[src/rtl/depth_merge_pkg.sv]
// depth_merge_pkg: fragment/pixel types, framebuffer word alias and FSM states for depth_merge.
package depth_merge_pkg;

    localparam int COORD_W = 10;

    typedef struct packed {
        logic [7:0] red;
        logic [7:0] green;
        logic [7:0] blue;
        logic [7:0] depth;
    } pixel_t;

    typedef struct packed {
        logic [COORD_W-1:0] x;
        logic [COORD_W-1:0] y;
        pixel_t             pixel;
    } pixel_info_t;

    typedef pixel_t fb_word_t;

    localparam fb_word_t FB_CLEAR_WORD = '{red: 8'd0, green: 8'd0, blue: 8'd0, depth: 8'hFF};

    typedef enum logic [2:0] {IDLE, READ, CMP, WRITE, CLEAR} depth_merge_state_t;

endpackage

[src/rtl/depth_merge_if.sv]
// depth_merge_if: framebuffer port; master is the merge stage, slave is the memory.
interface depth_merge_if import depth_merge_pkg::*; #(
    parameter int ADDR_W = 19
);
    logic [ADDR_W-1:0] fb_addr;
    logic              fb_rd_en;
    fb_word_t          fb_rd_data;
    logic              fb_wr_en;
    fb_word_t          fb_wr_data;

    modport master (output fb_addr, fb_rd_en, fb_wr_en, fb_wr_data, input fb_rd_data);
    modport slave  (input fb_addr, fb_rd_en, fb_wr_en, fb_wr_data, output fb_rd_data);
endinterface

[src/rtl/depth_merge_rr_arbiter.sv]
// rr_arbiter: round-robin pick among req; priority starts at the port after the last advanced grant.
module rr_arbiter #(
    parameter int N = 4,
    localparam int IW = $clog2(N)
) (
    input  logic          clock,
    input  logic          reset,
    input  logic [N-1:0]  req,
    input  logic          advance,
    output logic [N-1:0]  grant,
    output logic [IW-1:0] idx
);
    logic [IW-1:0] ptr_q, ptr_d, c;

    // scan from the far end so the lowest offset from ptr wins
    always_comb begin
        idx = '0;
        c = '0;
        for (int k = N - 1; k >= 0; k--) begin
            c = IW'((int'(ptr_q) + k) % N);
            if (req[c]) idx = c;
        end
        grant = |req ? N'(1) << idx : '0;
        ptr_d = advance ? IW'((int'(idx) + 1) % N) : ptr_q;
    end

    always_ff @(posedge clock or posedge reset)
        if (reset) ptr_q <= '0;
        else ptr_q <= ptr_d;
endmodule

[src/rtl/depth_merge.sv]
// depth_merge: captures rasterizer fragments, arbitrates round-robin, depth-tests against the
// framebuffer with a read-compare-write, and sweeps the framebuffer clear between frames.
module depth_merge import depth_merge_pkg::*; #(
    parameter int N_PORTS = 4,
    parameter int WIDTH   = 640,
    parameter int HEIGHT  = 480,
    parameter int ADDR_W  = 19
) (
    input  logic               clock,
    input  logic               reset,
    input  pixel_info_t        data_in [N_PORTS],
    input  logic [N_PORTS-1:0] data_write,
    output logic [N_PORTS-1:0] output_written,
    input  logic               clear_req,
    output logic               clear_busy,
    output logic               busy,
    depth_merge_if.master      fb
);
    localparam int GW = $clog2(N_PORTS);
    localparam logic [ADDR_W-1:0] LAST = ADDR_W'(WIDTH * HEIGHT - 1);

    depth_merge_state_t state_q, state_d;
    pixel_info_t slot_q [N_PORTS], slot_d [N_PORTS];
    pixel_info_t sel, cur;
    logic [N_PORTS-1:0] pending_q, pending_d, dw_q, cap, rel, grant, g_oh;
    logic [GW-1:0] g_q, g_d, gidx;
    logic [ADDR_W-1:0] fb_addr_q, fb_addr_d, sel_addr;
    logic rd_en_q, rd_en_d, wr_en_q, wr_en_d, clear_busy_q, clear_busy_d, clear_pend_q, clear_pend_d;
    logic advance, in_range;
    fb_word_t wr_data_q, wr_data_d;

    rr_arbiter #(.N(N_PORTS)) u_arb (
        .clock(clock), .reset(reset), .req(pending_q), .advance(advance), .grant(grant), .idx(gidx)
    );

    assign sel      = slot_q[gidx];
    assign cur      = slot_q[g_q];
    assign g_oh     = N_PORTS'(1) << g_q;
    assign in_range = int'(sel.x) < WIDTH && int'(sel.y) < HEIGHT;
    assign sel_addr = ADDR_W'(sel.y) * ADDR_W'(WIDTH) + ADDR_W'(sel.x);
    assign cap      = data_write & ~dw_q & ~pending_q;

    always_comb begin
        state_d = state_q;
        g_d = g_q;
        fb_addr_d = fb_addr_q;
        rd_en_d = 1'b0;
        wr_en_d = 1'b0;
        wr_data_d = wr_data_q;
        clear_busy_d = clear_busy_q;
        clear_pend_d = clear_pend_q | (clear_req & (state_q != CLEAR));
        advance = 1'b0;
        rel = '0;
        case (state_q)
            IDLE:
                if (clear_pend_q) begin
                    state_d = CLEAR;
                    fb_addr_d = '0;
                    wr_en_d = 1'b1;
                    wr_data_d = FB_CLEAR_WORD;
                    clear_busy_d = 1'b1;
                end else if (|pending_q) begin
                    advance = 1'b1;
                    g_d = gidx;
                    if (in_range) begin
                        fb_addr_d = sel_addr;
                        rd_en_d = 1'b1;
                        state_d = READ;
                    end else rel = grant;
                end
            READ: state_d = CMP;
            // strict less-than: ties keep the stored pixel
            CMP:
                if (cur.pixel.depth < fb.fb_rd_data.depth) begin
                    wr_en_d = 1'b1;
                    wr_data_d = cur.pixel;
                    state_d = WRITE;
                end else begin
                    rel = g_oh;
                    state_d = IDLE;
                end
            WRITE: begin
                rel = g_oh;
                state_d = IDLE;
            end
            CLEAR:
                if (fb_addr_q == LAST) begin
                    clear_busy_d = 1'b0;
                    clear_pend_d = 1'b0;
                    state_d = IDLE;
                end else begin
                    fb_addr_d = fb_addr_q + 1'b1;
                    wr_en_d = 1'b1;
                end
            default: state_d = IDLE;
        endcase
        pending_d = (pending_q & ~rel) | cap;
        for (int i = 0; i < N_PORTS; i++) slot_d[i] = cap[i] ? data_in[i] : slot_q[i];
    end

    always_ff @(posedge clock or posedge reset)
        if (reset) begin
            state_q <= IDLE;
            slot_q <= '{default: '0};
            pending_q <= '0;
            dw_q <= '0;
            g_q <= '0;
            fb_addr_q <= '0;
            rd_en_q <= 1'b0;
            wr_en_q <= 1'b0;
            wr_data_q <= '0;
            clear_busy_q <= 1'b0;
            clear_pend_q <= 1'b0;
        end else begin
            state_q <= state_d;
            slot_q <= slot_d;
            pending_q <= pending_d;
            dw_q <= data_write;
            g_q <= g_d;
            fb_addr_q <= fb_addr_d;
            rd_en_q <= rd_en_d;
            wr_en_q <= wr_en_d;
            wr_data_q <= wr_data_d;
            clear_busy_q <= clear_busy_d;
            clear_pend_q <= clear_pend_d;
        end

    assign output_written = ~pending_q;
    assign clear_busy     = clear_busy_q;
    assign busy           = |pending_q | (state_q != IDLE) | clear_pend_q;
    assign fb.fb_addr     = fb_addr_q;
    assign fb.fb_rd_en    = rd_en_q;
    assign fb.fb_wr_en    = wr_en_q;
    assign fb.fb_wr_data  = wr_data_q;
endmodule
[src/flat_wrapper.sv]
// flat-port wrapper written by rule: the top's interface ports become plain ports
module depth_merge_flat import depth_merge_pkg::*;
#(
    parameter int N_PORTS = 4,
    parameter int WIDTH   = 640,
    parameter int HEIGHT  = 480,
    parameter int ADDR_W  = 19
)
  (clock, reset, data_in, data_write, output_written, clear_req, clear_busy, busy, fb_fb_addr, fb_fb_rd_en, fb_fb_wr_en, fb_fb_wr_data, fb_fb_rd_data);
  depth_merge_if #(.ADDR_W(ADDR_W)) fb_i ();
  input  logic clock;
  input  logic reset;
  input  pixel_info_t data_in[N_PORTS];
  input  logic [N_PORTS-1:0] data_write;
  output logic [N_PORTS-1:0] output_written;
  input  logic clear_req;
  output logic clear_busy;
  output logic busy;
  output wire logic [$bits(fb_i.fb_addr)-1:0] fb_fb_addr;
  output wire logic [$bits(fb_i.fb_rd_en)-1:0] fb_fb_rd_en;
  output wire logic [$bits(fb_i.fb_wr_en)-1:0] fb_fb_wr_en;
  output wire logic [$bits(fb_i.fb_wr_data)-1:0] fb_fb_wr_data;
  input wire logic [$bits(fb_i.fb_rd_data)-1:0] fb_fb_rd_data;
  assign fb_fb_addr = fb_i.fb_addr;
  assign fb_fb_rd_en = fb_i.fb_rd_en;
  assign fb_fb_wr_en = fb_i.fb_wr_en;
  assign fb_fb_wr_data = fb_i.fb_wr_data;
  assign fb_i.fb_rd_data = fb_fb_rd_data;
  depth_merge #(.N_PORTS(N_PORTS), .WIDTH(WIDTH), .HEIGHT(HEIGHT), .ADDR_W(ADDR_W)) u_core (.clock(clock), .reset(reset), .data_in(data_in), .data_write(data_write), .output_written(output_written), .clear_req(clear_req), .clear_busy(clear_busy), .busy(busy), .fb(fb_i));
endmodule
[config.mk]
export PLATFORM = ihp-sg13g2
export DESIGN_NAME = depth_merge_flat
export DESIGN_NICKNAME = d
export VERILOG_FILES = /design/src/rtl/depth_merge_pkg.sv /design/src/rtl/depth_merge_if.sv /design/src/rtl/depth_merge_rr_arbiter.sv /design/src/rtl/depth_merge.sv /design/src/flat_wrapper.sv
export SDC_FILE = /design/constraint.sdc
export NUM_CORES = 1
export LEC_CHECK = 0
export BUFFER_PORTS_ARGS = -buffer_cell sg13g2_buf_2
export CAP_MARGIN = 10
export CORE_UTILIZATION = 26
export DETAILED_ROUTE_END_ITERATION = 10
export PLACE_DENSITY = 0.51
export SLEW_MARGIN = 20
export SYNTH_ARGS = -nofsm -noshare
export SYNTH_HDL_FRONTEND = slang
export SYNTH_SLANG_ARGS = --single-unit
[constraint.sdc]
create_clock -name clock -period 6.7 [get_ports clock]
set_input_delay 1.005 -clock clock [delete_from_list [all_inputs] [get_ports clock]]
set_output_delay 1.005 -clock clock [all_outputs]
set_load 0.02 [all_outputs]
==> results of run 1 <==
-- metal layers --
| metal | track usage | vias to the layer above | share of wire |
|---|---|---|---|
| Metal1 | - | 5152 | - |
| Metal2 | 0.152 | 4719 | 0.51 |
| Metal3 | 0.114 | 109 | 0.48 |
| Metal4 | 0 | 0 | 0.015 |
| Metal5 | 0 | - | 0 |
-- power breakdown --
group          switching, mW  internal (mW)
combinational           1.46           1.44
sequential             0.300           3.27
clock                  0.535           1.06
total                   2.29           5.77
-- stage by stage --
step / hold WS, ns / std cells
2_1_floorplan: 0.288 / 1157
3_3_place_gp: 0.287 / 1476
3_5_place_dp: 0.285 / 1476
4_1_cts: 0.293 / 1526
5_1_grt: 0.314 / 1526
6_report: 0.290 / 1527
-- kinds of logic (layout without fill, tap and decap cells) --
family,count (synthesis),count (layout),share of synthesized area
compound gates,197,197,0.0798
simple gates,257,257,0.0885
xor+xnor,22,22,0.0128
other cells,0,1,0
buf+inv,154,523,0.0480
mux,249,249,0.226
flops,278,278,0.545
-- state kept, by name, indices dropped and copies added (netlist names) --
register              flops
u_core.u_arb.ptr_q        2
u_core.clear_busy         1
u_core.clear_pend_q       1
u_core.state_q            3
u_core.fb.fb_wr_en        1
u_core.g_q                2
u_core.fb.fb_rd_en        1
u_core.dw_q               4
u_core.fb.fb_wr_data     32
u_core.slot_q           208
u_core.fb.fb_addr        19
u_core.pending_q          4
-- synthesized netlist by cell type (all sizes together) (3+ instances only) --
cell,count
mux2,192
mux4,57
and4,6
a21oi,56
nand4,5
nor4,4
buf,91
and2,20
o21ai,74
nor2,38
nand3,10
dfrbpq,278
xnor2,15
a221oi,15
a21o,16
a22oi,36
xor2,7
nand2b,13
and3,10
or3,5
nor3,22
nand2,102
or4,3
nor2b,10
inv,63
or2,7
-- how the worst max path moves through the flow --
| stage | end | slack, ns | cells past startpoint |
|---|---|---|---|
| CTS | u_core.fb.fb_addr[16] | 3.22 | 14 |
| finish | u_core.fb.fb_addr[16] | 3.29 | 14 |
| floorplan | u_core.clear_busy | 0.79 | 1 |
| global placement | u_core.fb.fb_addr[16] | 3.21 | 14 |
| detailed placement | u_core.fb.fb_addr[16] | 3.22 | 14 |
| global route | u_core.fb.fb_addr[16] | 2.92 | 14 |
-- layout make-up --
class	count	area share
flip-flops and latches	278	0.456
multi-input cells	725	0.341
repair buffers	410	0.117
clock buffers	49	0.0744
inverters	63	0.0119
clock inverters	1	0.000243
diodes	1	0.000182
-- critical path, stage by stage (launching register included) --
cell and delay (ns):
dfrbpq_1 0.28, inv_8 0.04, o21ai_1 0.06, a221oi_1 0.51, buf_1 0.45, mux4_1 0.42
buf_1 0.17, buf_1 0.17, a21o_1 0.18, a221oi_1 0.28, a221oi_1 0.24, o21ai_1 0.14
nand3_1 0.12, or3_1 0.15, and3_1 0.08
==> impl_metrics.ini, run 1 <==
[grt]
antenna_found_initial = 0
grt_max_degree = 9
grt_pass1_wl_mm = 87.5
grt_usage = 0.0658
grt_pass1_vias = 10900
overflow = 0

[route]
drt-vias-per-instance = 6.54
drt-metal2-wl_mm = 30.9
firstDrtPassIters = 6
ant_nets = 0
num_vias = 9980
route.metal4.wl_um = 905
drt_iter0_drc = 500
drc_errors = 0
routedWlPerCell_um = 40.0
postRouteWirelength_mm = 61.1
wl_metal3_mm = 29.2

[logic_synthesis]
syn-num-nets = 1404
synth_flop_cell = dfrbpq_1
ys_ff_latch = 278
yosys.area.top_type = dfrbpq_1
netlist_top_cells_area = dfrbpq_1 54%, mux2_1 14%, mux4_1 8.7%
yosysWarnings = 1
synth_area_sq_um = 25000
ys_types = 36
ys_seq_area_frac = 0.545
synth.top_cell.area_share = 0.545
avgSynthCellArea_sq_um = 21.6
syn_inst = 1157

[final_layout]
final_common_cell = buf_2
drive_gt1_frac = 0.220
register_area_sq_um = 13600
fin_nets = 1769
n_fill_cell = 6046
layout_common_cells = 281 x buf_2, 278 x dfrbpq_1, 192 x mux2_1
utilization = 0.315
synthToLayoutAreaGrowth_pct = 19.5
multi_input_area_sq_um = 10200
post-route-cell-area_sq_um = 29900

[cts]
insertion_delay_ns = 0.28
cts_root_buffer = buf_16
tritoncts.num_buffers = 44
cts_tree = done
cts_htree_levels = 3
postCtsSetupRepairBufs = 0
cts_buffer_depth = 3
cts_hold_buf = 0
cts-resized-gates = 0
cts_sinks = 278
clk_pin_slew_ns = 0.03

[sta]
rsz0062_at_grt = no
fmax_ghz = 0.293
finalSetupViolCount = 0
fin_crit_ns = 3.41
fin_crit_sh = 0.509
finalWorstSetupSlack_ns = 3.29
slew_headroom = 0.550
finClkSkew_ns = 0.00864
drv_fanout = 0
tns_ns = 0
worstMarginPinSlew_ns = 1.13
drv_slew = 0
hold_viol = 0

[placement]
pre_cts_slack_ns = 3.22
placed_area_sq_um = 27600
gp_congestion = 0.527
portBuffers = 281
dp_hpwl_mm = 48.4

[die]
fp.dieH_um = 345
fp.dieW_um = 345
io_pins = 306
rows = 81
core-area_sq_um = 94800
initial_core_util = 0.264
die-area_sq_um = 119000
tap_cells = 0

[hold_path]
min-delay-start = u_core.clear_busy
min_path_type = reg2reg
holdPathEnd = u_core.clear_busy
hold_depth = 2

[power_and_ir_drop]
fin_total_pwr_mw = 8.07
irDropWorstVdd_mv = 3.07
power.density_nw_per_um2 = 270
p_leak_nw = 4260

[worst_setup_path]
startpoint = u_core.pending_q[0]
end_kind = register
cp_max_fo = 8
cp-start-kind = register
timing.rr.end = u_core.fb.fb_addr[16]
rr_startpoint = u_core.pending_q[0]
cp.arrival_ns = 3.58
worstSetupPathType = reg2reg
cp.required_ns = 6.86
r2r_slack_ns = 3.29
reg2reg_depth = 14

[status]
outcome = complete, no violations

[flow_run]
cap_violations = 0
No activity file was read; power rests on OpenSTA's default activity.
==> run 2: changes to the inputs <==
Settings changed: ABC_AREA set to 1, PLACE_DENSITY 0.51 to 0.53.
Clock period 6.7 ns to 3 ns, I/O delays scaled along.
==> run 2 against run 1 <==
- critical path depth rose by 17
- fmax rose by 24%
- register-to-register slack got worse by 3.0 ns
- area after synthesis fell by 3.4%
- non-clock buffer count rose by 46
- clock-buffer cell count did not move
- critical endpoint is now u_core.fb.fb_addr[18]
- largest power group unchanged
==> impl_metrics.ini, run 2 <==
[placement]
dp_hpwl_mm = 50.7
place_inst = 1624
gp_congestion = 0.541
portBuffers = 281

[cts]
tritoncts.num_buffers = 44
cts_tree = done
cts_sinks = 278
cts_hold_buf = 0
insertion_delay_ns = 0.27
clk_pin_slew_ns = 0.03
cts_htree_levels = 3
cts_root_buffer = buf_16
cts_buffer_depth = 3

[final_layout]
fin_nets = 1945
layout_common_cells = 301 x buf_2, 277 x dfrbpq_1, 191 x mux2_1
register_area_sq_um = 13600
utilization = 0.322
drive_gt1_frac = 0.263
n_antenna_cell = 0
regMostFlops = u_core.slot_q
multi_input_area_sq_um = 9190
final_common_cell = buf_2
largest_reg_flops = 208
synthToLayoutAreaGrowth_pct = 22.7
final_cell_count_no_fill = 1702
n_fill_cell = 5952

[die]
core-area_sq_um = 92000
rows = 80
initial_core_util = 0.262
fp.dieH_um = 340
fp.dieW_um = 340
die-area_sq_um = 115000
tap_cells = 0
io_pins = 306

[logic_synthesis]
syn-num-nets = 1510
synthTopCellsByCount = 278 x dfrbpq_1, 191 x mux2_1, 117 x nand2_1, 98 x a22oi_1, 97 x inv_1
syn_inst = 1263
avgSynthCellArea_sq_um = 19.1
netlist_top_cells_area = dfrbpq_1 56%, mux2_1 14%, a22oi_1 4.4%
synth.top_cell.area_share = 0.564
yosysWarnings = 1
yosysMostFrequentCell = dfrbpq_1
ys_seq_area_frac = 0.564
ys_types = 36
synth_flop_cell = dfrbpq_1
yosys.area.top_type = dfrbpq_1
ys_ff_latch = 278
synth_area_sq_um = 24200

[worst_setup_path]
timing.rr.end = u_core.fb.fb_addr[18]
worstSetupPathType = reg2reg
r2r_slack_ns = 0.24
cp.arrival_ns = 2.91
reg2reg_depth = 31
cp-start-kind = register
rr_startpoint = u_core.u_arb.ptr_q[0]
cp.required_ns = 3.15
path_common_cell = nand2_2
slowest_stage = dfrbpq_2
cp_max_fo = 8
slowest_delay_ns = 0.25
end_kind = register

[sta]
worstMarginPinSlew_ns = 0.653
fin_crit_ns = 2.76
fin_crit_sh = 0.920
finalSetupViolCount = 0
hold_viol = 0
drv_slew = 0
hold_ws_ns = 0.277
drv_fanout = 0
slew_headroom = 0.739
tns_ns = 0
fmax_ghz = 0.362
finClkSkew_ns = 0.00802

[grt]
grt_pass1_vias = 11500
overflow = 0
grt_pass1_wl_mm = 90.8
antenna_found_initial = 0
grt_max_degree = 9
grt_usage = 0.0701

[route]
ant_nets = 0
firstDrtPassIters = 4
drc_errors = 0
postRouteWirelength_mm = 63.1
routedWlPerCell_um = 37.1
drt_iter0_drc = 408
num_vias = 10500
drt-vias-per-instance = 6.14

[power_and_ir_drop]
irDropWorstVdd_mv = 17.4
power.density_nw_per_um2 = 600
p_leak_nw = 4100
fin_total_pwr_mw = 17.8

[hold_path]
hold_depth = 1
holdPathEnd = u_core.dw_q[1]
min_path_type = in2reg
min-delay-start = data_write[1]

[flow_run]
cap_violations = 0

[status]
outcome = complete, no violations
run 2: cell count changes after synthesis, sizes merged, moves of 6 or more:
| cell | delta |
|---|---|
| a221oi | -12 |
| and4 | -6 |
| nor3 | -14 |
| nand2 | +48 |
| a21o | -13 |
| nor2 | +62 |
| mux4 | -57 |
| and3 | -9 |
| o21ai | -15 |
| buf | -24 |
| inv | +51 |
| nand3 | +41 |
| a21oi | +13 |
| a22oi | +62 |
run 2: worst max path at each step:
stage                                  endpoint             startpoint  slack [ns]  cells after the start
after floorplan           u_core.fb.fb_addr[18]  u_core.u_arb.ptr_q[0]        0.61                     28
after global placement    u_core.fb.fb_addr[18]  u_core.u_arb.ptr_q[0]        0.11                     31
after detailed placement  u_core.fb.fb_addr[18]  u_core.u_arb.ptr_q[0]        0.09                     24
after CTS                 u_core.fb.fb_addr[18]  u_core.u_arb.ptr_q[0]        0.08                     24
after global routing      u_core.fb.fb_addr[18]  u_core.u_arb.ptr_q[0]       -0.04                     35
final                     u_core.fb.fb_addr[18]  u_core.u_arb.ptr_q[0]        0.24                     31
run 2: cell type report:
| class | count | area share |
|---|---|---|
| Inverter | 114 | 0.0231 |
| Clock buffer | 49 | 0.0750 |
| Clock inverter | 1 | 0.000245 |
| Sequential cell | 278 | 0.460 |
| Multi-Input combinational cell | 804 | 0.310 |
| Timing Repair Buffer | 456 | 0.132 |
run 2: cell families (layout without fill, tap and decap cells):
family                 Yosys count  count (layout)  share of synthesized area
AND/OR/NAND/NOR                360             360                      0.128
flip-flops                     278             278                      0.564
AO/OA/AOI/OAI                  232             232                     0.0959
multiplexers                   191             191                      0.144
buffers and inverters          181             620                     0.0561
XOR/XNOR                        21              21                     0.0126
run 2: per-stage QoR:
stage	worst slack, ns	instance area (sq um)
after floorplan	0.607	24200
after global placement	0.106	27200
after detailed placement	0.0925	27200
after CTS	0.0794	29400
after global routing	-0.0380	29600
final	0.240	29600
run 2: timing repair:
item	4_1_cts	5_1_grt
resized for setup	0	5
setup endpoints to repair	0	18
setup buffers	0	28
run 2: per-layer routing:
layer   track usage  vias to the layer above  routed length [um]  part of all wire
Metal5            0                        -                   0                 0
Metal4      0.00253                        0                1190             0.019
Metal3        0.121                      125               29900              0.47
Metal2        0.160                     4913               32000              0.51
Metal1            -                     5412                   -                 -
run 2: power breakdown:
| group | internal (mW) | switching (mW) | total (mW) |
|---|---|---|---|
| registers | 7.05 | 0.597 | 7.65 |
| logic | 2.85 | 3.69 | 6.54 |
| clock network | 2.38 | 1.20 | 3.58 |
| total | 12.3 | 5.49 | 17.8 |
run 2: critical path, delay by kind of cell, from the launching register on:
kind | cells | cell delay [ns]
xor+xnor | 1 | 0.14
flops | 1 | 0.25
compound gates | 1 | 0.06
simple gates | 26 | 1.90
buf+inv | 3 | 0.27
